`config.mk`:
```
export PLATFORM = asap7
export DESIGN_NAME = seq_detector_param
export DESIGN_NICKNAME = d
export VERILOG_FILES = /design/src/rtl/seq_detector_param.sv
export SDC_FILE = /design/constraint.sdc
export NUM_CORES = 1
export LEC_CHECK = 0
export ABC_AREA = 1
export BUFFER_PORTS_ARGS = -buffer_cell BUFx4_ASAP7_75t_R
export CELL_PAD_IN_SITES_DETAIL_PLACEMENT = 1
export CELL_PAD_IN_SITES_GLOBAL_PLACEMENT = 1
export CORE_AREA = 1.2 1.2 14.8 12.3
export CORNER = TC
export CTS_BUF_LIST = BUFx8_ASAP7_75t_R
export CTS_CLUSTER_DIAMETER = 40
export DETAILED_ROUTE_END_ITERATION = 8
export DIE_AREA = 0 0 16 13.5
export PLACE_DENSITY_LB_ADDON = 0.1
export SKIP_LAST_GASP = 1
export SLEW_MARGIN = 20
export SYNTH_ARGS = -nofsm -noshare
export SYNTH_HDL_FRONTEND = slang
export SYNTH_SLANG_ARGS = --single-unit
```
`constraint.sdc`:
```
# times in ps, capacitances in fF
create_clock -name clock -period 380 [get_ports clock]
set_input_delay 76 -clock clock [delete_from_list [all_inputs] [get_ports clock]]
set_output_delay 76 -clock clock [all_outputs]
set_load 1 [all_outputs]
```
`src/rtl/seq_detector_param.sv`:
```
// Runtime-configurable serial bit-pattern detector with registered match pulse,
// saturating match counter and prefix-progress (FSM-equivalent state) output.
module seq_detector_param #(
   parameter int unsigned          MAX_LEN         = 8,
   parameter int unsigned          CNT_W           = 8,
   parameter logic [MAX_LEN-1:0]   DEFAULT_PATTERN = 8'b0000_1011,
   parameter int unsigned          DEFAULT_LEN     = 4,
   parameter bit                   DEFAULT_OVERLAP = 1'b1,
   localparam int unsigned         LEN_W           = $clog2(MAX_LEN + 1)
) (
   input  logic               clock,
   input  logic               reset,
   input  logic               in_valid,
   input  logic               w,
   input  logic               cfg_load,
   input  logic [MAX_LEN-1:0] cfg_pattern,
   input  logic [LEN_W-1:0]   cfg_len,
   input  logic               cfg_overlap,
   output logic               z,
   output logic [CNT_W-1:0]   match_count,
   output logic               count_sat,
   output logic [LEN_W-1:0]   prefix_len,
   output logic               cfg_err
);

   logic [MAX_LEN-1:0] pattern_q, pattern_d;
   logic [LEN_W-1:0]   len_q, len_d;
   logic               overlap_q, overlap_d;
   logic [MAX_LEN-1:0] hist_q, hist_d;
   logic [LEN_W-1:0]   fill_q, fill_d;
   logic               z_q, z_d;
   logic [CNT_W-1:0]   count_q, count_d;
   logic               sat_q, sat_d;
   logic [LEN_W-1:0]   prefix_q, prefix_d;
   logic               err_q, err_d;

   logic [MAX_LEN-1:0] hist_new;
   logic [LEN_W-1:0]   fill_new;
   logic [MAX_LEN-1:0] mask_len;
   logic [MAX_LEN-1:0] mask_k;
   logic [MAX_LEN-1:0] pat_top;
   logic [LEN_W-1:0]   prefix_new;
   logic               match;
   logic               cfg_legal;

   // Candidate history/fill and match/prefix evaluation for an accepted bit.
   always_comb begin
      hist_new   = {hist_q[MAX_LEN-2:0], w};
      fill_new   = (fill_q == LEN_W'(MAX_LEN)) ? fill_q : fill_q + LEN_W'(1);
      mask_len   = ~({MAX_LEN{1'b1}} << len_q);
      match      = (fill_new >= len_q) && (((hist_new ^ pattern_q) & mask_len) == '0);
      prefix_new = '0;
      mask_k     = '0;
      pat_top    = '0;
      // Ascending scan so the largest qualifying prefix wins.
      for (int k = 1; k < MAX_LEN; k++) begin
         mask_k  = ~({MAX_LEN{1'b1}} << k);
         pat_top = pattern_q >> (len_q - LEN_W'(k));
         if ((LEN_W'(k) < len_q) && (LEN_W'(k) <= fill_new) &&
             (((hist_new ^ pat_top) & mask_k) == '0)) begin
            prefix_new = LEN_W'(k);
         end
      end
   end

   assign cfg_legal = (cfg_len != '0) && (cfg_len <= LEN_W'(MAX_LEN));

   always_comb begin
      pattern_d = pattern_q;
      len_d     = len_q;
      overlap_d = overlap_q;
      hist_d    = hist_q;
      fill_d    = fill_q;
      z_d       = 1'b0;
      count_d   = count_q;
      sat_d     = sat_q;
      prefix_d  = prefix_q;
      err_d     = 1'b0;
      if (cfg_load) begin
         if (cfg_legal) begin
            pattern_d = cfg_pattern;
            len_d     = cfg_len;
            overlap_d = cfg_overlap;
            fill_d    = '0;
            count_d   = '0;
            sat_d     = 1'b0;
            prefix_d  = '0;
         end else begin
            err_d = 1'b1;
         end
      end else if (in_valid) begin
         hist_d   = hist_new;
         fill_d   = fill_new;
         prefix_d = prefix_new;
         if (match) begin
            z_d = 1'b1;
            if (count_q == '1) begin
               sat_d = 1'b1;
            end else begin
               count_d = count_q + CNT_W'(1);
            end
            if (!overlap_q) begin
               fill_d   = '0;
               prefix_d = '0;
            end
         end
      end
   end

   always_ff @(posedge clock) begin
      if (reset) begin
         pattern_q <= DEFAULT_PATTERN;
         len_q     <= LEN_W'(DEFAULT_LEN);
         overlap_q <= DEFAULT_OVERLAP;
         hist_q    <= '0;
         fill_q    <= '0;
         z_q       <= 1'b0;
         count_q   <= '0;
         sat_q     <= 1'b0;
         prefix_q  <= '0;
         err_q     <= 1'b0;
      end else begin
         pattern_q <= pattern_d;
         len_q     <= len_d;
         overlap_q <= overlap_d;
         hist_q    <= hist_d;
         fill_q    <= fill_d;
         z_q       <= z_d;
         count_q   <= count_d;
         sat_q     <= sat_d;
         prefix_q  <= prefix_d;
         err_q     <= err_d;
      end
   end

   assign z           = z_q;
   assign match_count = count_q;
   assign count_sat   = sat_q;
   assign prefix_len  = prefix_q;
   assign cfg_err     = err_q;

endmodule

```
==> out/qor.txt, run 1 <==
Pre-CTS WS: 12.0 ps
GRT Util Overall: 0.0836
Starting Density: 0.396
Vias in the first global route: 4,141
Most frequent CP cell: OAI21x1
Status: finished, final reports clean
Synth area leaders: DFFHQNx1 (19%), OAI21x1 (11%), AOI21x1 (11%)
Final hold slack: 53.5 ps
Simple-gate share of the synthesized area: 0.255
Mapped Cells: 504
Combinational share of power: 0.456
Tmin final: 365 ps
Post-CTS Hold Buffers: 0
GR Overflow Total: 0
Register Area: 11.1 um2
DR DRC count: 0
Internal: 0.262 mW
Syn nets: 522
Synthesized cell area: 58.0 um2
Slew headroom: 0.544
Clk slew on worst S/H paths: 16 ps
Initial DRC Count: 72
Final Wtd Congestion: 0.568
Via-to-Cell Ratio: 7.02
Worst r2r src: len_q[0]
Worst EP required: 414 ps
Antenna viol nets, final: 0
Fmax: 2.74 GHz
Clock Sinks: 38
Worst-Skew Late Latency: 49 ps
Sw Pwr: 0.164 mW
Clock power frac: 0.229
CP Launch Point: len_q[0]
Final Util: 0.441
Crit-path slowest cell: XOR2x2
CTS tree: done
DP Wirelength: 1.20 mm
Pwr per Cell Area: 6600 nW/um2
Hold path depth: 1
Area Growth Syn to Fin: 11.2%
Drt pass-1 iters: 4
Top delay family on crit path: compound AO/OA/AOI/OAI gates
VDD IR-drop max: 0.00218 V
Vias: 4,376
Final setup violation count: 0
Flop pwr share: 0.315
First-pass GRT wire length: 2.28 mm
N_diodes: 0
Average cell area after synthesis: 0.115 um2
Sw Ratio: 0.384
Flops & latches, synth: 38
RSZ-0062 raised after global routing: false
Slowest stage delay, CP: 62 ps
Register area share after synthesis: 0.191
Slew of the pin with the lowest slew margin: 146 ps
Area leader, netlist: DFFHQNx1
Crit path DAT: 399 ps
Compound-Gate Fraction of Synth Area: 0.360
Worst-path fanout max: 11
Root Driver: BUFx8
Worst-case clock buffer depth: 2
Area of the multi-input gates: 41.9 um2
Hold WC Path Type: register to register
IO buf count: 31
Die ar.: 216 um2
CTS Buf Count: 5
Reg2Reg Capture Point: prefix_len[2]
Share of layout cells above drive strength 1: 0.306
H-tree levels: 2
CP Capture Type: register
Slew Viols, Final: 0
Bufs and invs on worst path: 1
Top Ports: 33
Hold Violations, Final: 0
Critical path class: register to register
WL final: 1.47 mm
Rows: 40
Setup TNS: 0 ps
Die Wd: 16 um
Max Cap Viol: 0
Post-synthesis adder-cell area fraction: 0
Hold Path End: count_sat
Largest net degree at the start of global routing: 21
Top cell type's share of synthesized area: 0.191
Clock skew: 2.49 ps
CP Cell Sequence: BUFx6f > XOR2x2 > OAI21x1 > AO21x1 > AO21x1 > AND2x2 > OR3x1 > OAI21x1 > OAI21x1 > AOI21x1
Ys Warns: 1
Combinational family with the most area after synthesis: compound AO/OA/AOI/OAI gates
Post-synthesis xor/xnor area fraction: 0.108
Hold_sp: count_sat
Final worst slack: 15.0 ps
Lkg Pwr: 57.9 nW
Nets: 561
Core area: 146 um2
Synth unique cells: 33
Startpoint Class: register
Reg2Reg Depth: 10
DIE HEIGHT: 13.5 um
R2R Setup Slk: 15 ps
Filler Cells Inserted: 1,014
Wire per inst: 2.35 um
Period utilization: 0.960
power groups by stage:
stage          clock network [mW]  logic [mW]  registers [mW]
2_1_floorplan                   0       0.168           0.136
3_3_place_gp                    0       0.193           0.138
3_5_place_dp                    0       0.194           0.138
4_1_cts                    0.0988       0.194           0.134
5_1_grt                     0.103       0.203           0.134
6_report                   0.0975       0.194           0.134
logic make-up (layout without fill, tap and decap cells):
logic type | Yosys count | in the layout
buffers and inverters | 77 | 116
XOR/XNOR | 39 | 39
flip-flops | 38 | 38
AND/OR/NAND/NOR | 157 | 157
AO/OA/AOI/OAI | 192 | 192
other | 1 | 1
timing repair:
item                                    4_1_cts  5_1_grt
setup buffers                                 0        1
endpoints found under the setup margin        0        3
resized for setup                             0        0
sequential cells by signal (all words and copies together), names as in the netlist:
name and flops:
cfg_err 1, count_sat 1, fill_q 4, hist_q 7, len_q 4, match_count 8, overlap_q 1, pattern_q 8
prefix_len 3, z 1
how the worst max path moves through the flow:
stage / to / slack, ps / depth (start not counted)
2_1_floorplan: prefix_len[0] / 39 / 11
5_1_grt: prefix_len[2] / 2 / 12
6_report: prefix_len[2] / 15 / 10
3_5_place_dp: prefix_len[2] / 12 / 12
3_3_place_gp: prefix_len[2] / 14 / 12
4_1_cts: prefix_len[2] / 13 / 12
worst register-to-register path: stages (launching register included):
cell and delay [ps]:
DFFHQNx1 57, BUFx6f 30, XOR2x2 65, OAI21x1 35
AO21x1 29, AO21x1 25, AND2x2 21, OR3x1 37
OAI21x1 24, OAI21x1 14, AOI21x1 13
layout make-up:
class / count / area share
Clock inverter: 1 / 0.00113
Tap cell: 80 / 0.0362
Timing Repair Buffer: 51 / 0.0816
Sequential cell: 38 / 0.172
Clock buffer: 6 / 0.0163
Multi-Input combinational cell: 388 / 0.650
Inverter: 58 / 0.0427
Tie cell: 1 / 0.000678
synth_stat cells, drive strengths merged:
master,number
NOR2,74
INV,58
OAI21,55
AOI21,54
NAND2,53
OA21,39
DFFHQN,38
AO21,36
XOR2,30
BUF,19
XNOR2,9
AND3,8
OR3,8
AND2,7
OA211,4
NAND3,3
AOI22,2
NOR3,2
AND5,1
AO221,1
OAI22,1
OR2,1
TIELO,1
cells in the final DEF (no fill, tap or decap), types with 4 or more instances in the layout:
cell	instances
INVx1	51
BUFx6f	6
OR3x1	8
XNOR2x2	9
NAND2x1	51
AND2x2	7
XOR2x2	30
DFFHQNx1	38
OA21x2	39
BUFx4	31
BUFx3	14
OAI21x1	55
NOR2x2	9
NOR2x1	65
OA211x2	4
AND3x1	8
BUFx8	6
AOI21x1	54
AO21x1	36
stage by stage:
| stage | power [mW] | std cells | cell area, um2 |
|---|---|---|---|
| 4_1_cts | 0.427 | 622 | 64.4 |
| 2_1_floorplan | 0.304 | 504 | 58.0 |
| 3_3_place_gp | 0.331 | 615 | 63.2 |
| 6_report | 0.426 | 623 | 64.5 |
| 5_1_grt | 0.440 | 623 | 64.5 |
| 3_5_place_dp | 0.332 | 615 | 63.2 |
layer usage:
metal	global-route usage	part of all wire	up-vias	routed length [um]
M1	-	-	1734	-
M4	0.0189	0.062	20	91
M2	0.215	0.47	2448	694
M6	0	0	0	0
M3	0.160	0.45	174	665
M7	0	0	-	0
M5	0.00884	0.011	0	16
Power figures use the tool's default switching activity.
==> inputs of run 2 (changes only) <==
--- a/config.mk
+++ b/config.mk
@@ -5,7 +5,6 @@
 export SDC_FILE = /design/constraint.sdc
 export NUM_CORES = 1
 export LEC_CHECK = 0
-export ABC_AREA = 1
 export BUFFER_PORTS_ARGS = -buffer_cell BUFx4_ASAP7_75t_R
 export CELL_PAD_IN_SITES_DETAIL_PLACEMENT = 1
 export CELL_PAD_IN_SITES_GLOBAL_PLACEMENT = 1
==> run 2 against run 1 <==
  * Fmax decreased by 3.8%
  * Synthesized cell count is 0.99% lower
  * Critical path type unchanged
  * Largest power group unchanged
  * Wire length rose by 12%
==> out/qor.txt, run 2 <==
Wire per inst: 2.57 um (+9.3%)
Fin cells: 637 (+2.2%)
M2 wire length: 727 um (+4.8%)
Flops & latches, synth: 38 (unchanged)
IO buf count: 31 (unchanged)
R2R Setup Slk: 0.6 ps (-14 ps)
N_diodes: 0 (unchanged)
Register area share after synthesis: 0.191 (-0.000192)
Mapped Cells: 499 (-0.99%)
Worst-path fanout max: 36 (+25)
Slowest stage delay, CP: 54 ps (-8 ps)
Crit-path slowest cell: DFFHQNx1
Final worst slack: 0.611 ps (-14.4 ps)
Slew headroom: 0.512 (-0.0317)
Most numerous cell in the Yosys netlist: AO21x1
Setup TNS: 0 ps (unchanged)
Worst-case clock buffer depth: 2 (unchanged)
Clock Sinks: 38 (unchanged)
Die Wd: 16 um (unchanged)
Clk slew on worst S/H paths: 17 ps (about the same)
Cells after DPL: 623 (+1.3%)
Synth unique cells: 42 (+27%)
H-tree levels: 2 (unchanged)
Most frequent cells in the layout: AO21x1 (51), BUFx3 (49), INVx1 (39)
Antenna viol nets, final: 0 (unchanged)
FFs w/ async S/R, synth: 0 (unchanged)
Area Growth Syn to Fin: 16.2%
DP Wirelength: 1.31 mm (+9.3%)
Synth area leaders: DFFHQNx1 (19%), XNOR2x2 (8.6%), AO21x1 (7.8%)
DR DRC count: 0 (unchanged)
Nets: 574 (+2.3%)
Final hold slack: 58.5 ps (+5.08 ps)
Post-synth top cells: AO21x1 (52), INVx1 (40), DFFHQNx1 (38)
Drt pass-1 iters: 4 (unchanged)
WL M3: 758 um (+14%)
Status: finished, final reports clean
Ys Warns: 1 (unchanged)
Vias: 5,010 (+14%)
Period utilization: 0.998 (+0.0379)
Fmax: 2.64 GHz (-3.8%)
VDD IR-drop max: 0.00344 V (+58%)
Slew of the pin with the lowest slew margin: 156 ps (+10.2 ps)
Most common cell after layout, fill and taps aside: AO21x1
Vias in the first global route: 4,514 (+9.0%)
Pwr per Cell Area: 6110 nW/um2 (-7.4%)
WL final: 1.64 mm (+12%)
Synthesized cell area: 58.1 um2 (+0.10%)
Root Driver: BUFx8
Tmin final: 379 ps (+14.4 ps)
CP Capture Type: register
Final Wtd Congestion: 0.609 (+7.1%)
Hold Violations, Final: 0 (unchanged)
Top Ports: 33 (unchanged)
Crit path DAT: 424 ps (+25 ps)
Clock skew: 2.28 ps (-0.212 ps)
Pre-CTS WS: 2.02 ps (-10.0 ps)
CTS tree: done
Starting Density: 0.397 (+0.000403)
Startpoint Class: register
Critical path class: register to register
CP Cell Sequence: BUFx10 > BUFx6f > NAND2x1 > OA21x2 > AO32x1 > AO221x1 > XOR2x2 > OR5x1 > OA211x2 > OA31x2
M4 routed WL: 142 um (+56%)
Final Power: 0.412 mW (-3.1%)
Worst-Skew Late Latency: 48 ps (about the same)
Top cell type's share of synthesized area: 0.191 (-0.000192)
GR Overflow Total: 0 (unchanged)
Post-DP Area: 65.3 um2 (+3.2%)
Initial DRC Count: 83 (+15%)
Final setup violation count: 0 (unchanged)
Share of layout cells above drive strength 1: 0.467 (+0.161)
CTS Buf Count: 5 (unchanged)
Post-route cell area: 67.5 um2 (+4.6%)
Max Cap Viol: 0 (unchanged)
Worst EP required: 425 ps (+11 ps)
Ys flop type: DFFHQNx1
RSZ-0062 raised after global routing: true
Hold WC Path Type: input port to register
Largest net degree at the start of global routing: 37 (+76%)
Core area: 146 um2 (unchanged)
Via-to-Cell Ratio: 7.86 (+12%)
Syn nets: 517 (-0.96%)
Rows: 40 (unchanged)
Die ar.: 216 um2 (unchanged)
Final Util: 0.461 (+0.0203)
Area leader, netlist: DFFHQNx1
First-pass GRT wire length: 2.47 mm (+8.5%)
DIE HEIGHT: 13.5 um (unchanged)
Average cell area after synthesis: 0.116 um2 (+1.1%)
Slew Viols, Final: 0 (unchanged)
GRT Util Overall: 0.0894 (+0.00576)
Lkg Pwr: 67.4 nW (+16%)
## run 2: changes by cell type after synthesis, moves of 19 or more
cell,before,now
OAI21x1,55,14
XOR2x2,30,6
AOI21x1,54,13
OA211x2,4,37
NOR2x1,65,12
BUFx2,9,33
OR2x2,1,20
XNOR2x2,9,31
NAND2x1,51,30
## run 2: layout make-up
cell class | count | area, um2
Tie cell | 1 | 0.0437
Clock inverter | 2 | 0.146
Multi-Input combinational cell | 379 | 42.1
Sequential cell | 38 | 11.1
Inverter | 41 | 1.84
Clock buffer | 6 | 1.05
Timing Repair Buffer | 90 | 8.86
Tap cell | 80 | 2.33
Fill cell | 981 | 78.9
## run 2: critical path: cells and delay by family (launching register included)
| family | cells | cell delay, ps |
|---|---|---|
| DFF | 1 | 54 |
| xor gates and xnor gates | 1 | 30 |
| and+or+nand+nor | 2 | 59 |
| AOI/OAI and AO/OA | 5 | 160 |
| buffers and inverters | 2 | 62 |
## run 2: repair_timing
item,CTS,global route
pin swaps,0,12
endpoints found under the setup margin,1,6
resized for setup,0,16
setup buffers,0,4
cloned,0,2
hold buffers,0,0
## run 2: cells by family after synthesis
logic type,Yosys count,synth area share
compound gates,181,0.360
simple gates,161,0.258
buf+inv,81,0.0886
flops,38,0.191
xor+xnor,37,0.102
other cells,1,0.000753
## run 2: path summary, 6_finish.rpt
path                  startpoint             end  depth (start not counted)
hold / removal             reset  match_count[6]                          2
setup / recovery        len_q[0]   prefix_len[0]                         10
hold reg to reg   match_count[7]  match_count[7]                          2
setup reg to reg        len_q[0]   prefix_len[0]                         10
## run 2: per-layer routing
metal | vias up | global-route usage | part of all wire
M7 | - | 0 | 0
M6 | 0 | 0 | 0
M5 | 0 | 0.00596 | 0.0073
M4 | 19 | 0.0223 | 0.087
M3 | 291 | 0.174 | 0.46
M2 | 2772 | 0.228 | 0.44
M1 | 1928 | - | -
## run 2: power breakdown
part	switching (mW)	internal, mW
Clock	0.0437	0.0557
Combinational	0.0857	0.0961
Sequential	0.00601	0.125
Total	0.135	0.277
==> inputs of run 3 (changes only) <==
--- a/config.mk
+++ b/config.mk
@@ -15,8 +15,10 @@
 export DETAILED_ROUTE_END_ITERATION = 8
 export DIE_AREA = 0 0 16 13.5
 export PLACE_DENSITY_LB_ADDON = 0.1
+export SETUP_SLACK_MARGIN = 2.0
 export SKIP_LAST_GASP = 1
 export SLEW_MARGIN = 20
 export SYNTH_ARGS = -nofsm -noshare
 export SYNTH_HDL_FRONTEND = slang
 export SYNTH_SLANG_ARGS = --single-unit
+export TNS_END_PERCENT = 1
==> run 3 against run 2 <==
  * Utilization is essentially flat
  * Power barely moved
  * Clock skew barely moved
  * Combinational power hardly changed
  * Via count about the same
  * Highest routed layer unchanged
  * Global-route usage unchanged
  * Sequential share of layout area about the same
  * Non-clock buffer count stayed put
  * Sequential power about the same
==> out/qor.txt, run 3 (synthesis gave the netlist of run 2 again) <==
Worst EP required: 425 ps (about the same)
Drt pass-1 iters: 4 (unchanged)
Hold WC Path Type: input port to register
Via-to-Cell Ratio: 7.87 (about the same)
Reg2Reg Depth: 10 (unchanged)
Most frequent cells in the layout: AO21x1 (52), BUFx3 (49), INVx1 (39)
Post-route cell area: 67.5 um2 (about the same)
Slew Viols, Final: 0 (unchanged)
Setup TNS: 0 ps (unchanged)
IO buf count: 31 (unchanged)
N_diodes: 0 (unchanged)
DP Wirelength: 1.31 mm (unchanged)
Vias in the first global route: 4,514 (unchanged)
Critical path class: register to register
GR Overflow Total: 0 (unchanged)
Pre-CTS WS: 2.02 ps (unchanged)
Crit path DAT: 424 ps (about the same)
Pwr per Cell Area: 6110 nW/um2 (about the same)
Lkg Pwr: 67.3 nW (-0.12%)
Startpoint Class: register
Clk slew on worst S/H paths: 17 ps (about the same)
RSZ-0062 raised after global routing: true
Clock skew: 2.25 ps (-0.0283 ps)
DIE HEIGHT: 13.5 um (unchanged)
Die ar.: 216 um2 (unchanged)
Max Cap Viol: 0 (unchanged)
Status: finished, final reports clean
CP Capture Type: register
Worst-Skew Late Latency: 48 ps (about the same)
Worst r2r src: len_q[0]
Share of layout cells above drive strength 1: 0.463 (-0.00359)
Period utilization: 0.999 (about the same)
R2R Setup Slk: 0.6 ps (about the same)
Final setup violation count: 0 (unchanged)
Core area: 146 um2 (unchanged)
Wire per inst: 2.57 um (unchanged)
Cells after DPL: 623 (unchanged)
H-tree levels: 2 (unchanged)
Worst-case clock buffer depth: 2 (unchanged)
WL final: 1.64 mm (unchanged)
Worst-path fanout max: 36 (unchanged)
VDD IR-drop max: 0.00351 V (+2.0%)
Initial DRC Count: 83 (unchanged)
Fin cells: 637 (unchanged)
Most common cell after layout, fill and taps aside: AO21x1
GRT Util Overall: 0.0894 (unchanged)
Final worst slack: 0.553 ps (-0.0580 ps)
Clock Sinks: 38 (unchanged)
Tmin final: 379 ps (+0.0580 ps)
Nets: 574 (unchanged)
Largest net degree at the start of global routing: 37 (unchanged)
CP endpoint: prefix_len[0]
First-pass GRT wire length: 2.47 mm (unchanged)
Post-DP Area: 65.3 um2 (unchanged)
Vias: 5,011 (+0.020%)
Rows: 40 (unchanged)
CTS Buf Count: 5 (unchanged)
Starting Density: 0.397 (unchanged)
Final Wtd Congestion: 0.609 (unchanged)
Top Ports: 33 (unchanged)
Final Power: 0.412 mW (about the same)
Root Driver: BUFx8
DR DRC count: 0 (unchanged)
Final hold slack: 58.7 ps (+0.150 ps)
Die Wd: 16 um (unchanged)
Slew of the pin with the lowest slew margin: 157 ps (+0.609 ps)
Slew headroom: 0.510 (-0.00190)
Fmax: 2.64 GHz (about the same)
Hold Violations, Final: 0 (unchanged)
Reg2Reg Capture Point: prefix_len[0]
CP Launch Point: len_q[0]
Area Growth Syn to Fin: 16.2% (about the same)
Final Util: 0.461 (about the same)
Antenna viol nets, final: 0 (unchanged)
CTS tree: done
==> run 3: cell types whose count changed in the layout (fill, tap and decap cells not counted) <==
cell    before  now
AND3x2       1    0
AND3x1      23   24
AO21x2       1    0
AO21x1      51   52
==> run 3: how the worst min path moves through the flow <==
stage / startpoint / endpoint / cells after the start
floorplan: match_count[7] / match_count[7] / 2
global placement: match_count[7] / match_count[7] / 2
detailed placement: match_count[7] / match_count[7] / 2
CTS: reset / match_count[6] / 2
global route: reset / match_count[2] / 2
finish: reset / match_count[6] / 2
==> run 3: where the power goes <==
group / total [mW] / switching, mW / internal [mW]
combinational: 0.182 / 0.0857 / 0.0961
sequential: 0.131 / 0.00600 / 0.125
clock: 0.0994 / 0.0437 / 0.0557
==> run 3: layout make-up <==
type	count	area [um2]
repair buffers	90	8.86
fillers	983	78.9
well taps	80	2.33
flip-flops and latches	38	11.1
tie cells	1	0.0437
multi-input cells	379	42.1
clock buffers	6	1.05
inverters	41	1.84
clock inverters	2	0.146
==> run 3: metal layers <==
metal  GRT usage  part of all wire  routed length [um]  up-vias
M1             -                 -                   -     1928
M2         0.228              0.44                 728     2773
M3         0.174              0.46                 757      291
M4        0.0223             0.087                 142       19
M5       0.00596            0.0073                  12        0
M6             0                 0                   0        0
M7             0                 0                   0        -
==> run 3: worst max-delay path: stages (launching register included) <==
cell      delay (ps)
DFFHQNx1          54
BUFx10            32
BUFx6f            30
NAND2x1           10
OA21x2            24
AO32x1            32
AO221x1           40
XOR2x2            30
OR5x1             49
OA211x2           40
OA31x2            24
==> run 3: repair_timing <==
action | in CTS | in global routing
pin swaps | 0 | 11
hold buffers | 0 | 0
endpoints found under the setup margin | 1 | 10
gates cloned | 0 | 2
setup buffers | 0 | 4
gates resized for setup | 0 | 14
